[config.mk]
export PLATFORM = asap7
export DESIGN_NAME = apuf_eval_ctrl
export DESIGN_NICKNAME = d
export VERILOG_FILES = /design/src/rtl/apuf_eval_ctrl.sv
export SDC_FILE = /design/constraint.sdc
export NUM_CORES = 1
export LEC_CHECK = 0
export BUFFER_PORTS_ARGS = -buffer_cell BUFx2_ASAP7_75t_R
export CORE_UTILIZATION = 53
export CORNER = BC
export DETAILED_ROUTE_END_ITERATION = 12
export GPL_TIMING_DRIVEN = 0
export MAX_ROUTING_LAYER = M5
export PLACE_DENSITY = 0.89
export REMOVE_ABC_BUFFERS = 1
export SKIP_LAST_GASP = 1
export SLEW_MARGIN = 25
export SYNTH_ARGS = -nofsm -noshare
export SYNTH_HDL_FRONTEND = slang
export SYNTH_SLANG_ARGS = --single-unit
[constraint.sdc]
# times in ps, capacitances in fF
create_clock -name clk -period 215 [get_ports clk]
set_input_delay 21.5 -clock clk [delete_from_list [all_inputs] [get_ports clk]]
set_output_delay 21.5 -clock clk [all_outputs]
set_load 1 [all_outputs]
[src/rtl/apuf_eval_ctrl.sv]
// rtl/apuf_eval_ctrl.sv - arbiter-PUF evaluation sequencer with majority vote
//
// Drives one arbiter-PUF request: holds the challenge on the delay-line
// selects, fires NUM_EVAL launch pulses, samples the synchronised arbiter
// output once per pulse and reports the ones count and the majority bit.
//
// Ports:
//   clk, rst     system clock, asynchronous active-high reset
//   start        request an evaluation (accepted only while idle)
//   challenge    challenge word, captured on the accepting edge
//   busy         high from the accepting edge until the return to idle
//   done         one-cycle pulse, response/ones_cnt valid
//   response     majority result, held until the next done
//   ones_cnt     number of samples equal to 1, held until the next done
//   puf_chal     registered challenge to the delay-line selects
//   puf_launch   launch edge into both delay paths
//   puf_resp     arbiter flop output, asynchronous to clk

module apuf_eval_ctrl #(
    parameter int CHAL_W     = 64,
    parameter int SETTLE_CYC = 4,
    parameter int NUM_EVAL   = 5,
    parameter int CNT_W      = 8
) (
    input  logic              clk,
    input  logic              rst,
    input  logic              start,
    input  logic [CHAL_W-1:0] challenge,
    output logic              busy,
    output logic              done,
    output logic              response,
    output logic [CNT_W-1:0]  ones_cnt,
    output logic [CHAL_W-1:0] puf_chal,
    output logic              puf_launch,
    input  logic              puf_resp
);

    localparam int                PH_W      = $clog2(SETTLE_CYC);
    localparam logic [PH_W-1:0]   PH_LOAD   = PH_W'(SETTLE_CYC - 1);
    localparam logic [CNT_W-1:0]  EVAL_LAST = CNT_W'(NUM_EVAL);
    localparam logic [CNT_W-1:0]  HALF      = CNT_W'(NUM_EVAL / 2);

    typedef enum logic [2:0] {
        S_IDLE,
        S_SETUP,
        S_FIRE,
        S_SAMPLE,
        S_RELAX,
        S_DONE
    } state_t;

    state_t           state;
    state_t           state_next;
    logic [PH_W-1:0]  ph;
    logic [CNT_W-1:0] eval_cnt;
    logic [CNT_W-1:0] ones;
    logic             rs1;
    logic             rs2;
    logic             accept;
    logic             busy_next;
    logic             done_next;
    logic             launch_next;

    assign accept = (state == S_IDLE) && start;

    // Arbiter output is asynchronous; only rs2 is ever looked at.
    always_ff @(posedge clk or posedge rst) begin
        if (rst) begin
            rs1 <= 1'b0;
            rs2 <= 1'b0;
        end else begin
            rs1 <= puf_resp;
            rs2 <= rs1;
        end
    end

    always_ff @(posedge clk or posedge rst) begin
        if (rst) begin
            state <= S_IDLE;
        end else begin
            state <= state_next;
        end
    end

    always_comb begin
        state_next = state;
        case (state)
            S_IDLE:   if (start) state_next = S_SETUP;
            S_SETUP:  if (ph == '0) state_next = S_FIRE;
            S_FIRE:   if (ph == '0) state_next = S_SAMPLE;
            S_SAMPLE: state_next = S_RELAX;
            S_RELAX:  if (ph == '0) state_next = (eval_cnt == EVAL_LAST) ? S_DONE : S_FIRE;
            S_DONE:   state_next = S_IDLE;
            default:  state_next = S_IDLE;
        endcase
    end

    // Every phase change reloads the phase counter, so each timed phase
    // lasts exactly SETTLE_CYC cycles.
    always_ff @(posedge clk or posedge rst) begin
        if (rst) begin
            ph       <= '0;
            eval_cnt <= '0;
            ones     <= '0;
        end else begin
            if (state_next != state) begin
                ph <= PH_LOAD;
            end else if (ph != '0) begin
                ph <= ph - PH_W'(1);
            end
            if (accept) begin
                eval_cnt <= '0;
                ones     <= '0;
            end else if (state == S_SAMPLE) begin
                eval_cnt <= eval_cnt + CNT_W'(1);
                ones     <= ones + CNT_W'(rs2);
            end
        end
    end

    // Outputs are decoded from the next state and registered, so they
    // line up with the state they describe without combinational paths.
    always_comb begin
        busy_next   = (state_next != S_IDLE);
        done_next   = (state_next == S_DONE);
        launch_next = (state_next == S_FIRE) || (state_next == S_SAMPLE);
    end

    always_ff @(posedge clk or posedge rst) begin
        if (rst) begin
            busy       <= 1'b0;
            done       <= 1'b0;
            puf_launch <= 1'b0;
            puf_chal   <= '0;
            ones_cnt   <= '0;
            response   <= 1'b0;
        end else begin
            busy       <= busy_next;
            done       <= done_next;
            puf_launch <= launch_next;
            if (accept) begin
                puf_chal <= challenge;
            end
            if (state_next == S_DONE) begin
                ones_cnt <= ones;
                response <= (ones > HALF);
            end
        end
    end

endmodule

# Yosys cells after proc, flatten, opt, wreduce, memory -nomap -nowiden
# Index checks and enable logic that the tools add are counted.
# W data, S select, Z words.
# word_totals
ff_bits,99
elab_cells,45
output_inout_bits,76
# op_classes
n_mux,12
add_sub_neg,3
reduce_logical,8
n_eq_ne,9
magnitude_cmp,1
# ops
operator,count
$mux W8,4
$mux W3,5
$pmux W3 S5,1
$eq A3 B2 Y1 const B,4
$add A8 B1 Y8,1
$add A8 B1 Y8 const B,1
$eq A8 B3 Y1 const B,1
$gt A8 B2 Y1 const B,1
$eq A3 B3 Y1 const B,2
$reduce_bool A2 Y1,3
$mux W2,2
$eq A3 B1 Y1 const B,1
$logic_not A3 Y1,1
$ne A3 B3 Y1,1
$reduce_bool A3 Y1,1
$logic_not A2 Y1,1
$sub A2 B1 Y2 const B,1
$logic_and A1 B1 Y1,1
$logic_or A1 B1 Y1,1

# Longest topological paths before layout
# Gate-level depths: netlist (run 1).
# logic_depth
word_depth,6
depth_mapped,5
mapped_depth_nobuf,5

# Worst setup path before layout (run 1)
# OpenSTA, ideal clock, no wires.
# synth_timing
path_kind,reg2reg
start,reg state[0]
end,reg ones[3]
path_slack_ps,43.4
n_path_buf,1
t_arrival_ps,157.0
path_stages_with_launch,6
cell_sequence,DFFASRHQNx1 -> BUFx6f -> OR2x6 -> OR4x1 -> XOR2x2 -> AND2x2
# synth_between
elab_chain_len,3
# synth_lines
element,line_no,text
from (decl),52,state_t state;
from (signal assigned),81,state <= state_next;
$logic_not A3 Y1,64,assign accept = (state == S_IDLE) && start;
$logic_and A1 B1 Y1,64,
$mux W8 / $reduce_bool A2 Y1 (equally long branches),--,
to (signal assigned),116,ones <= ones + CNT_W'(rs2);
to (decl),56,logic [CNT_W-1:0] ones;
# Several ways; a longest one is shown, not always the timed one.
# A chain may end at the register's enable or synchronous reset.

# Worst setup path in the final report (run 1)
# layout_timing
start,reg state[0]
end,reg eval_cnt[4]
# layout_between
elab_chain_len,3
# layout_lines
element,line_no,text
$logic_not A3 Y1,64,
$logic_and A1 B1 Y1,64,
$mux W8 / $reduce_bool A2 Y1 (equally long branches),--,
to (signal assigned),115,eval_cnt <= eval_cnt + CNT_W'(1);
to (decl),55,logic [CNT_W-1:0] eval_cnt;
# Several ways; a longest one is shown, not always the timed one.

==> impl_metrics.yaml, run 1 <==
routing:
  wl_per_cell_um: 1.92
  routedLengthm2_um: 522
  drt_iter0_markers: 161
  routed-wl-m3_um: 897
  firstDrtPassIters: 4
  dr_wl_m4_um: 241
  via_count: 5789
  vias_per_cell: 6.40
  drt-total-wl_mm: 1.74
  drc: 0
  drt.antenna.violating_nets: 0
synthesis:
  yosys_warnings: 1
  synth_comb_area_leader: "compound AO/OA/AOI/OAI gates"
  synth-xor-area-share: 0.00725
  synth-simple-area-share: 0.0944
  synthCells: 445
  synth_area_um2: 66.4
  synth.distinct_cells: 35
  synth_compound_area_frac: 0.244
  synth-adder-area-share: 0
  ys_ff_latch: 98
  seq_area_frac_synth: 0.560
  avgSynthCellArea_um2: 0.149
sta:
  setup_viol: 0
  worst_clock_skew_ps: 3.19
  timing.fmax_mhz: 4830
  worst_pin_slew_ps: 69.0
  post-route-min-period_ps: 207
  drv_slew: 0
  fin_ws_ps: 8.13
  final_hold_viol_count: 0
  slew_headroom: 0.784
  rsz0062_at_grt: "no"
  layout_worst_path_cycle_share: 0.962
cells_and_area:
  area_growth_pct: 44.8
  final_common_cell: "BUFx2"
  drive_above_1_share: 0.491
  final_cell_mix: "BUFx2, DFFASRHQNx1, TIEHIx1"
  final_nets: 885
  instances_no_fill: 904
  diodes: 0
global_routing:
  grt_pass1_vias: 5562
  grt_usage: 0.161
  grt_max_degree: 43
  m3_usage: 0.266
  overflow: 0
  grt_use_m4: 0.0398
  grtUsagem2: 0.260
  grt_pass1_wl_mm: 2.78
  grt-busiest-layer: "M3"
floorplan:
  ioPinCount: 144
  core_um2: 123
  start_util: 0.539
  dieArea_um2: 174
  die_h_um: 13.2
  die_w_um: 13.2
  rows: 41
clock_tree:
  root_buffer: "BUFx4"
  cts_tree: "built"
  clockBufferDepth: 2
  clkTransAtPathRegs_ps: 21
  cts_sinks: 98
  clk_latency_ps: 49
  cts_made_buffers: 9
  cts.htree.levels: 3
place:
  place_congestion: 0.610
  dp_hpwl_mm: 1.06
  io_buffers: 143
  place_inst: 749
  post-place-ws_ps: -58.9
flow_run:
  maxCapViolCount: 0
setup_path:
  cp-end-kind: "flop"
  startpoint_type: "flop"
  cp_slowest_cell: "DFFASRHQNx1"
  crit_required_ps: 251
  slowest_delay_ps: 48
  cp_max_fo: 31
  path_class: "reg -> reg"
  arrival_ps: 243
  critical_path.cell_chain: "AND3x4 > BUFx12f > BUFx16f > NAND2x2 > BUFx12f > OA21x2 > OA21x2"
run_status:
  status: "complete, no violations"
min_path:
  min_path_type: "in -> reg"
pwr:
  p_per_area_nw_per_um2: 35300
  p_total_mw: 3.39
  power_leakage_nw: 46.8
  peakVddDrop_mv: 19.8
layout make-up:
class | instances | area, µm²
sequential | 98 | 37.1
fill | 476 | 27.0
tap | 82 | 2.39
inverter | 89 | 4.01
multi-input combinational | 229 | 23.1
tie | 98 | 4.29
clock buffer | 14 | 1.87
clock inverter | 2 | 0.175
timing repair buffer | 292 | 23.1
kinds of logic (layout without fill, tap and decap cells):
family | Yosys count | in the layout
AO/OA/AOI/OAI | 164 | 164
buffers and inverters | 117 | 397
flip-flops | 98 | 98
AND/OR/NAND/NOR | 62 | 62
XOR/XNOR | 3 | 3
other | 1 | 98
worst max-delay path: cells and delay by family, from the launching register on:
kind	cells	cell delay (ps)
buffers and inverters	3	55
DFF	1	48
and+or+nand+nor	2	47
AOI/OAI and AO/OA	2	33
synthesized netlist by cell type (all sizes together):
cell	number	area share
AND2	5	0.0066
AND3	17	0.023
AND4	8	0.012
AND5	3	0.0079
AO21	71	0.094
AO22	1	0.0020
AO31	1	0.0035
AOI21	10	0.018
BUF	28	0.034
DFFASRHQN	98	0.56
INV	89	0.060
NAND2	6	0.0088
NOR2	3	0.0040
NOR3	2	0.0048
OA21	70	0.11
OA211	2	0.0035
OAI21	9	0.016
OR2	2	0.0040
OR3	10	0.014
OR4	5	0.0079
OR5	1	0.0018
TIEHI	1	0.00066
XNOR2	1	0.0024
XOR2	2	0.0048
registers in the layout, summed over array words and instances, names as in the netlist:
name / cells
done: 1
ones_cnt: 8
rs1: 1
busy: 1
eval_cnt: 8
response: 1
rs2: 1
ph: 2
state: 3
ones: 8
puf_chal: 64
through the flow:
step	instance area (µm²)	setup TNS (ps)	hold slack, ps	util
global route	96.1	0	4.13	0.781
CTS	95.9	0	0.644	0.778
detailed placement	83.8	-3548	23.0	0.680
finish	96.1	0	6.04	0.781
global placement	81.2	-31738	22.8	0.659
floorplan	68.4	-19718	11.5	-
metal layers:
metal  vias to the layer above  share of wire
M1                        2101              -
M2                        2999           0.30
M3                         594           0.52
M4                          95           0.14
M5                           0          0.045
M6                           0              0
M7                           -              0
power breakdown:
group	leakage (nW)	internal [mW]	switching (mW)	total, mW
Sequential	11.4	1.01	0.116	1.13
Clock	1.70	0.227	0.235	0.462
Combinational	33.7	0.973	0.830	1.80
Total	46.8	2.21	1.18	3.39
timing repair:
item | CTS | global route
pin swaps | 1 | 1
hold endpoints to repair | 81 | 1
resized for setup | 0 | 1
hold buffers | 133 | 1
setup buffers | 4 | 1
setup endpoints to repair | 92 | 32
cloned | 0 | 0
worst paths after layout:
| check | to | startpoint | cells after the start | slack, ps |
|---|---|---|---|---|
| max | eval_cnt[4]$_DFFE_PP0P_ | state[0]$_DFF_PP0_ | 7 | 8 |
| min | rs1$_DFF_PP0_ | puf_resp | 4 | 6 |
| max reg2reg | eval_cnt[4]$_DFFE_PP0P_ | state[0]$_DFF_PP0_ | 7 | 8 |
| min reg2reg | rs2$_DFF_PP0_ | rs1$_DFF_PP0_ | 1 | 30 |
| max in group asynchronous | puf_chal[31]$_DFFE_PP0P_ | rst | 7 | 121 |
| min in group asynchronous | puf_chal[23]$_DFFE_PP0P_ | rst | 5 | 13 |
Power figures use the tool's default switching activity.
==> run 2: changes to the inputs <==
Settings changed: HOLD_SLACK_MARGIN set to 10.0.
==> run 2 against run 1 <==
Net effect: combinational power is 7% higher; non-clock buffer count is 63 higher; power is 3.7% higher; largest cell class unchanged; cell count is 7.0% higher; final area is 4.8% higher; wire length is 19% higher; critical path depth stayed put; largest power group unchanged; global-route usage is 0.44 points higher.
==> impl_metrics.yaml, run 2 (same netlist as run 1, synthesis figures left out) <==
clock_tree:
  clk_latency_ps: 49
  cts.htree.levels: 3
  root_buffer: "BUFx4"
  clkTransAtPathRegs_ps: 22
  cts_tree: "built"
  cts_sinks: 98
  cts_made_buffers: 9
  clockBufferDepth: 2
place:
  dp_hpwl_mm: 1.06
  place_congestion: 0.610
  post_dp_cell_area_um2: 83.8
  io_buffers: 143
  place_inst: 749
cells_and_area:
  instances_no_fill: 967
  top_register: "puf_chal"
  diodes: 0
  fin_util: 0.818
  fin_area_um2: 101
  largest_reg_flops: 64
  drive_above_1_share: 0.528
  area_growth_pct: 51.7
  final_cell_mix: "BUFx2, DFFASRHQNx1, TIEHIx1"
  final_nets: 948
  final_common_cell: "BUFx2"
pwr:
  p_total_mw: 3.52
  power_leakage_nw: 49.6
  peakVddDrop_mv: 19.2
  p_per_area_nw_per_um2: 34900
floorplan:
  ioPinCount: 144
  die_h_um: 13.2
  rows: 41
  start_util: 0.539
  core_um2: 123
  dieArea_um2: 174
  die_w_um: 13.2
sta:
  worst_clock_skew_ps: 3.68
  final_hold_viol_count: 0
  post-route-min-period_ps: 206
  slew_headroom: 0.782
  timing.fmax_mhz: 4850
  drv_slew: 0
  rsz0062_at_grt: "no"
  layout_worst_path_cycle_share: 0.959
  setup_tns_ps: 0
  setup_viol: 0
  worst_pin_slew_ps: 69.9
flow_run:
  maxCapViolCount: 0
global_routing:
  overflow: 0
  grt_pass1_vias: 5700
  grt_max_degree: 43
  grt_usage: 0.166
  grt_pass1_wl_mm: 2.86
routing:
  drt.antenna.violating_nets: 0
  vias_per_cell: 6.60
  wl_per_cell_um: 2.14
  drt_iter0_markers: 115
  routed-wl-m3_mm: 1.08
  dr_wl_m4_um: 312
  drc: 0
  drt-total-wl_mm: 2.07
  firstDrtPassIters: 4
  via_count: 6386
  routedLengthm2_um: 566
setup_path:
  cp_max_fo: 31
  critPathLaunch: "state[0]$_DFF_PP0_"
  arrival_ps: 242
  r2r-start: "state[0]$_DFF_PP0_"
  path_class: "reg -> reg"
  startpoint_type: "flop"
  cp-end-kind: "flop"
  crit_required_ps: 251
min_path:
  min_path_type: "in -> reg"
  hp-start: "challenge[8]"
run_status:
  status: "complete, no violations"
-- run 2: cell types whose count changed in the layout (fill, tap and decap cells not counted) --
cell | before | now
BUFx2 | 278 | 341
-- run 2: worst max-delay path: stages (launching register included) --
cell	delay (ps)
DFFASRHQNx1	48
AND3x4	27
BUFx12f	15
BUFx16f	20
NAND2x2	19
BUFx12f	20
OA21x2	18
OA21x2	15
-- run 2: timing repair --
action	CTS	global route
gates cloned	0	0
endpoints found under the hold margin	119	43
setup endpoints to repair	92	50
hold buffers	155	42
pin swaps	1	1
setup buffers	4	1
gates resized for setup	0	1
-- run 2: report_power, final --
| group | leakage, nW | switching (mW) | internal, mW |
|---|---|---|---|
| Sequential | 11.4 | 0.129 | 1.01 |
| Combinational | 36.5 | 0.884 | 1.03 |
| Clock | 1.70 | 0.236 | 0.227 |
-- run 2: area by class of cell --
| cell class | instances | area, µm² |
|---|---|---|
| clock buffers | 14 | 1.87 |
| tie cells | 98 | 4.29 |
| flip-flops and latches | 98 | 37.1 |
| multi-input cells | 229 | 23.1 |
| repair buffers | 355 | 27.7 |
| well taps | 82 | 2.39 |
| fillers | 398 | 22.4 |
| inverters | 89 | 4.01 |
| clock inverters | 2 | 0.175 |
-- run 2: final timing paths --
kind                                            end  slack [ps]  cells after the start
max in group asynchronous   puf_chal[4]$_DFFE_PP0P_         144                      7
hold reg to reg                       rs2$_DFF_PP0_          32                      1
min in group asynchronous  puf_chal[36]$_DFFE_PP0P_          23                      6
setup / recovery            eval_cnt[4]$_DFFE_PP0P_           9                      7
hold / removal              puf_chal[8]$_DFFE_PP0P_          11                      4
setup reg to reg            eval_cnt[4]$_DFFE_PP0P_           9                      7
-- run 2: metal layers --
| metal | share of wire | GRT usage | vias up |
|---|---|---|---|
| M2 | 0.27 | 0.274 | 3270 |
| M1 | - | - | 2227 |
| M5 | 0.052 | 0.0394 | 0 |
| M4 | 0.15 | 0.0364 | 118 |
| M6 | 0 | - | 0 |
| M3 | 0.52 | 0.272 | 771 |
| M7 | 0 | - | - |
-- run 2: through the flow --
stage	setup slack [ps]	hold WS, ps
3_5_place_dp	-58.9	23.0
5_1_grt	2.65	9.44
3_3_place_gp	-352	22.8
4_1_cts	0.0704	7.66
2_1_floorplan	-248	11.5
6_report	8.90	11.4
==> run 3: changes to the inputs <==
Settings changed: BUFFER_PORTS_ARGS -buffer_cell BUFx2_ASAP7_75t_R to unset, CORE_UTILIZATION 53 to 55, DONT_BUFFER_PORTS set to 1, GPL_TIMING_DRIVEN 0 to unset, PLACE_DENSITY 0.89 to 0.81.
==> run 3 against run 2 <==
Net effect: the run now ends with negative setup slack unresolved; first-iteration DRC count grew 110%; sequential cell count is the same; power shrank 3.2%; register-to-register slack lost 13 ps.
==> impl_metrics.yaml, run 3 (same netlist as run 1, synthesis figures left out) <==
cells_and_area:
  fin_util: 0.794
  fin_area_um2: 93.5
  final_common_cell: "BUFx2"
  largest_reg_flops: 64
  instances_no_fill: 891
  final_nets: 874
  multiInputGateArea_um2: 23.0
  diodes: 0
  final_cell_mix: "BUFx2, DFFASRHQNx1, TIEHIx1"
  drive_above_1_share: 0.483
  top_register: "puf_chal"
  area_growth_pct: 40.8
  seqCellArea_um2: 37.1
  fill_cells: 389
floorplan:
  ioPinCount: 144
  start_util: 0.564
  die_w_um: 13.0
  die_h_um: 13.0
  dieArea_um2: 169
  core_um2: 118
  rows: 40
clock_tree:
  cts_tree: "built"
  cts.htree.levels: 3
  clkTransAtPathRegs_ps: 25
  cts_made_buffers: 9
  postCtsSetupBuffers: 0
  clockBufferDepth: 2
  clk_latency_ps: 50
  root_buffer: "BUFx4"
  cts_sinks: 98
setup_path:
  startpoint_type: "flop"
  cp_slowest_cell: "DFFASRHQNx1"
  arrival_ps: 256
  critical_path.cell_chain: "AND3x1 > BUFx4 > AO21x1 > OA21x2 > BUFx2"
  cp_max_fo: 40
  path_class: "reg -> reg"
  crit_required_ps: 252
  slowest_delay_ps: 54
  cp-end-kind: "flop"
routing:
  routed-wl-m3_mm: 1.05
  drt-total-wl_mm: 2.05
  firstDrtPassIters: 4
  vias_per_cell: 6.81
  routedLengthm2_um: 514
  highest_layer: "M5"
  drc: 0
  drt_iter0_markers: 244
  via_count: 6064
  dr_wl_m4_um: 350
  drt.antenna.violating_nets: 0
  wl_per_cell_um: 2.30
place:
  io_buffers: 0
  post_dp_cell_area_um2: 72.4
  place_congestion: 0.606
  place_inst: 609
  post-place-ws_ps: 29.7
  dp_hpwl_um: 937
sta:
  slew_headroom: 0.645
  setup_viol: 9
  holdWs_ps: 17.8
  worst_pin_slew_ps: 114
  post-route-min-period_ps: 219
  fin_ws_ps: -4.25
  rsz0062_at_grt: "no"
  layout_worst_path_cycle_share: 1.02
  timing.fmax_mhz: 4560
  worst_clock_skew_ps: 4.60
  setup_tns_ps: -14.7
  final_hold_viol_count: 0
  drv_slew: 0
pwr:
  p_per_area_nw_per_um2: 36400
  p_total_mw: 3.41
  power_leakage_nw: 43.6
  peakVddDrop_mv: 15.1
flow_run:
  maxCapViolCount: 0
run_status:
  violations: "negative setup slack"
  status: "finished with violations"
global_routing:
  overflow: 0
  grt_pass1_vias: 4778
  grt_max_degree: 51
  grt_usage: 0.139
  grt_pass1_wl_mm: 2.29
min_path:
  min_path_type: "in -> reg"
-- run 3: changes by cell type in the layout (fill, tap and decap cells not counted), sizes merged --
cell	change
INV	+3
BUF	-77
-- run 3: worst paths after layout --
path	start	endpoint	slack, ps	cells after the start
setup / recovery	state[0]$_DFF_PP0_	puf_chal[59]$_DFFE_PP0P_	-4	5
hold / removal	challenge[41]	puf_chal[41]$_DFFE_PP0P_	18	5
setup reg to reg	state[0]$_DFF_PP0_	puf_chal[59]$_DFFE_PP0P_	-4	5
hold reg to reg	rs1$_DFF_PP0_	rs2$_DFF_PP0_	29	1
max in group asynchronous	rst	puf_chal[14]$_DFFE_PP0P_	146	5
min in group asynchronous	rst	state[2]$_DFF_PP0_	18	5
-- run 3: per-layer routing --
metal / global-route usage / vias up
M1: - / 2079
M2: 0.223 / 3093
M3: 0.208 / 765
M4: 0.0514 / 127
M5: 0.0440 / 0
M6: - / 0
M7: - / -
-- run 3: final cells by class --
| type | instances | share of cell area |
|---|---|---|
| Clock buffer | 11 | 0.0142 |
| Tie cell | 98 | 0.0458 |
| Clock inverter | 5 | 0.00452 |
| Inverter | 89 | 0.0427 |
| Sequential cell | 98 | 0.397 |
| Timing Repair Buffer | 281 | 0.225 |
| Tap cell | 80 | 0.0249 |
| Multi-Input combinational cell | 229 | 0.246 |
-- run 3: critical path, delay by kind of cell (launching register included) --
kind / cells / cell delay (ps)
compound gates: 2 / 42
buf+inv: 2 / 52
flops: 1 / 54
simple gates: 1 / 36
-- run 3: repair_timing --
action | in CTS | in global routing
hold endpoints to repair | 101 | 101
endpoints found under the setup margin | 0 | 1
gates resized for setup | 0 | 1
hold buffers | 127 | 139
-- run 3: where the power goes --
group / internal, mW / switching (mW) / total (mW)
registers: 1.01 / 0.129 / 1.14
logic: 0.965 / 0.884 / 1.85
clock network: 0.168 / 0.249 / 0.417
total: 2.14 / 1.26 / 3.41
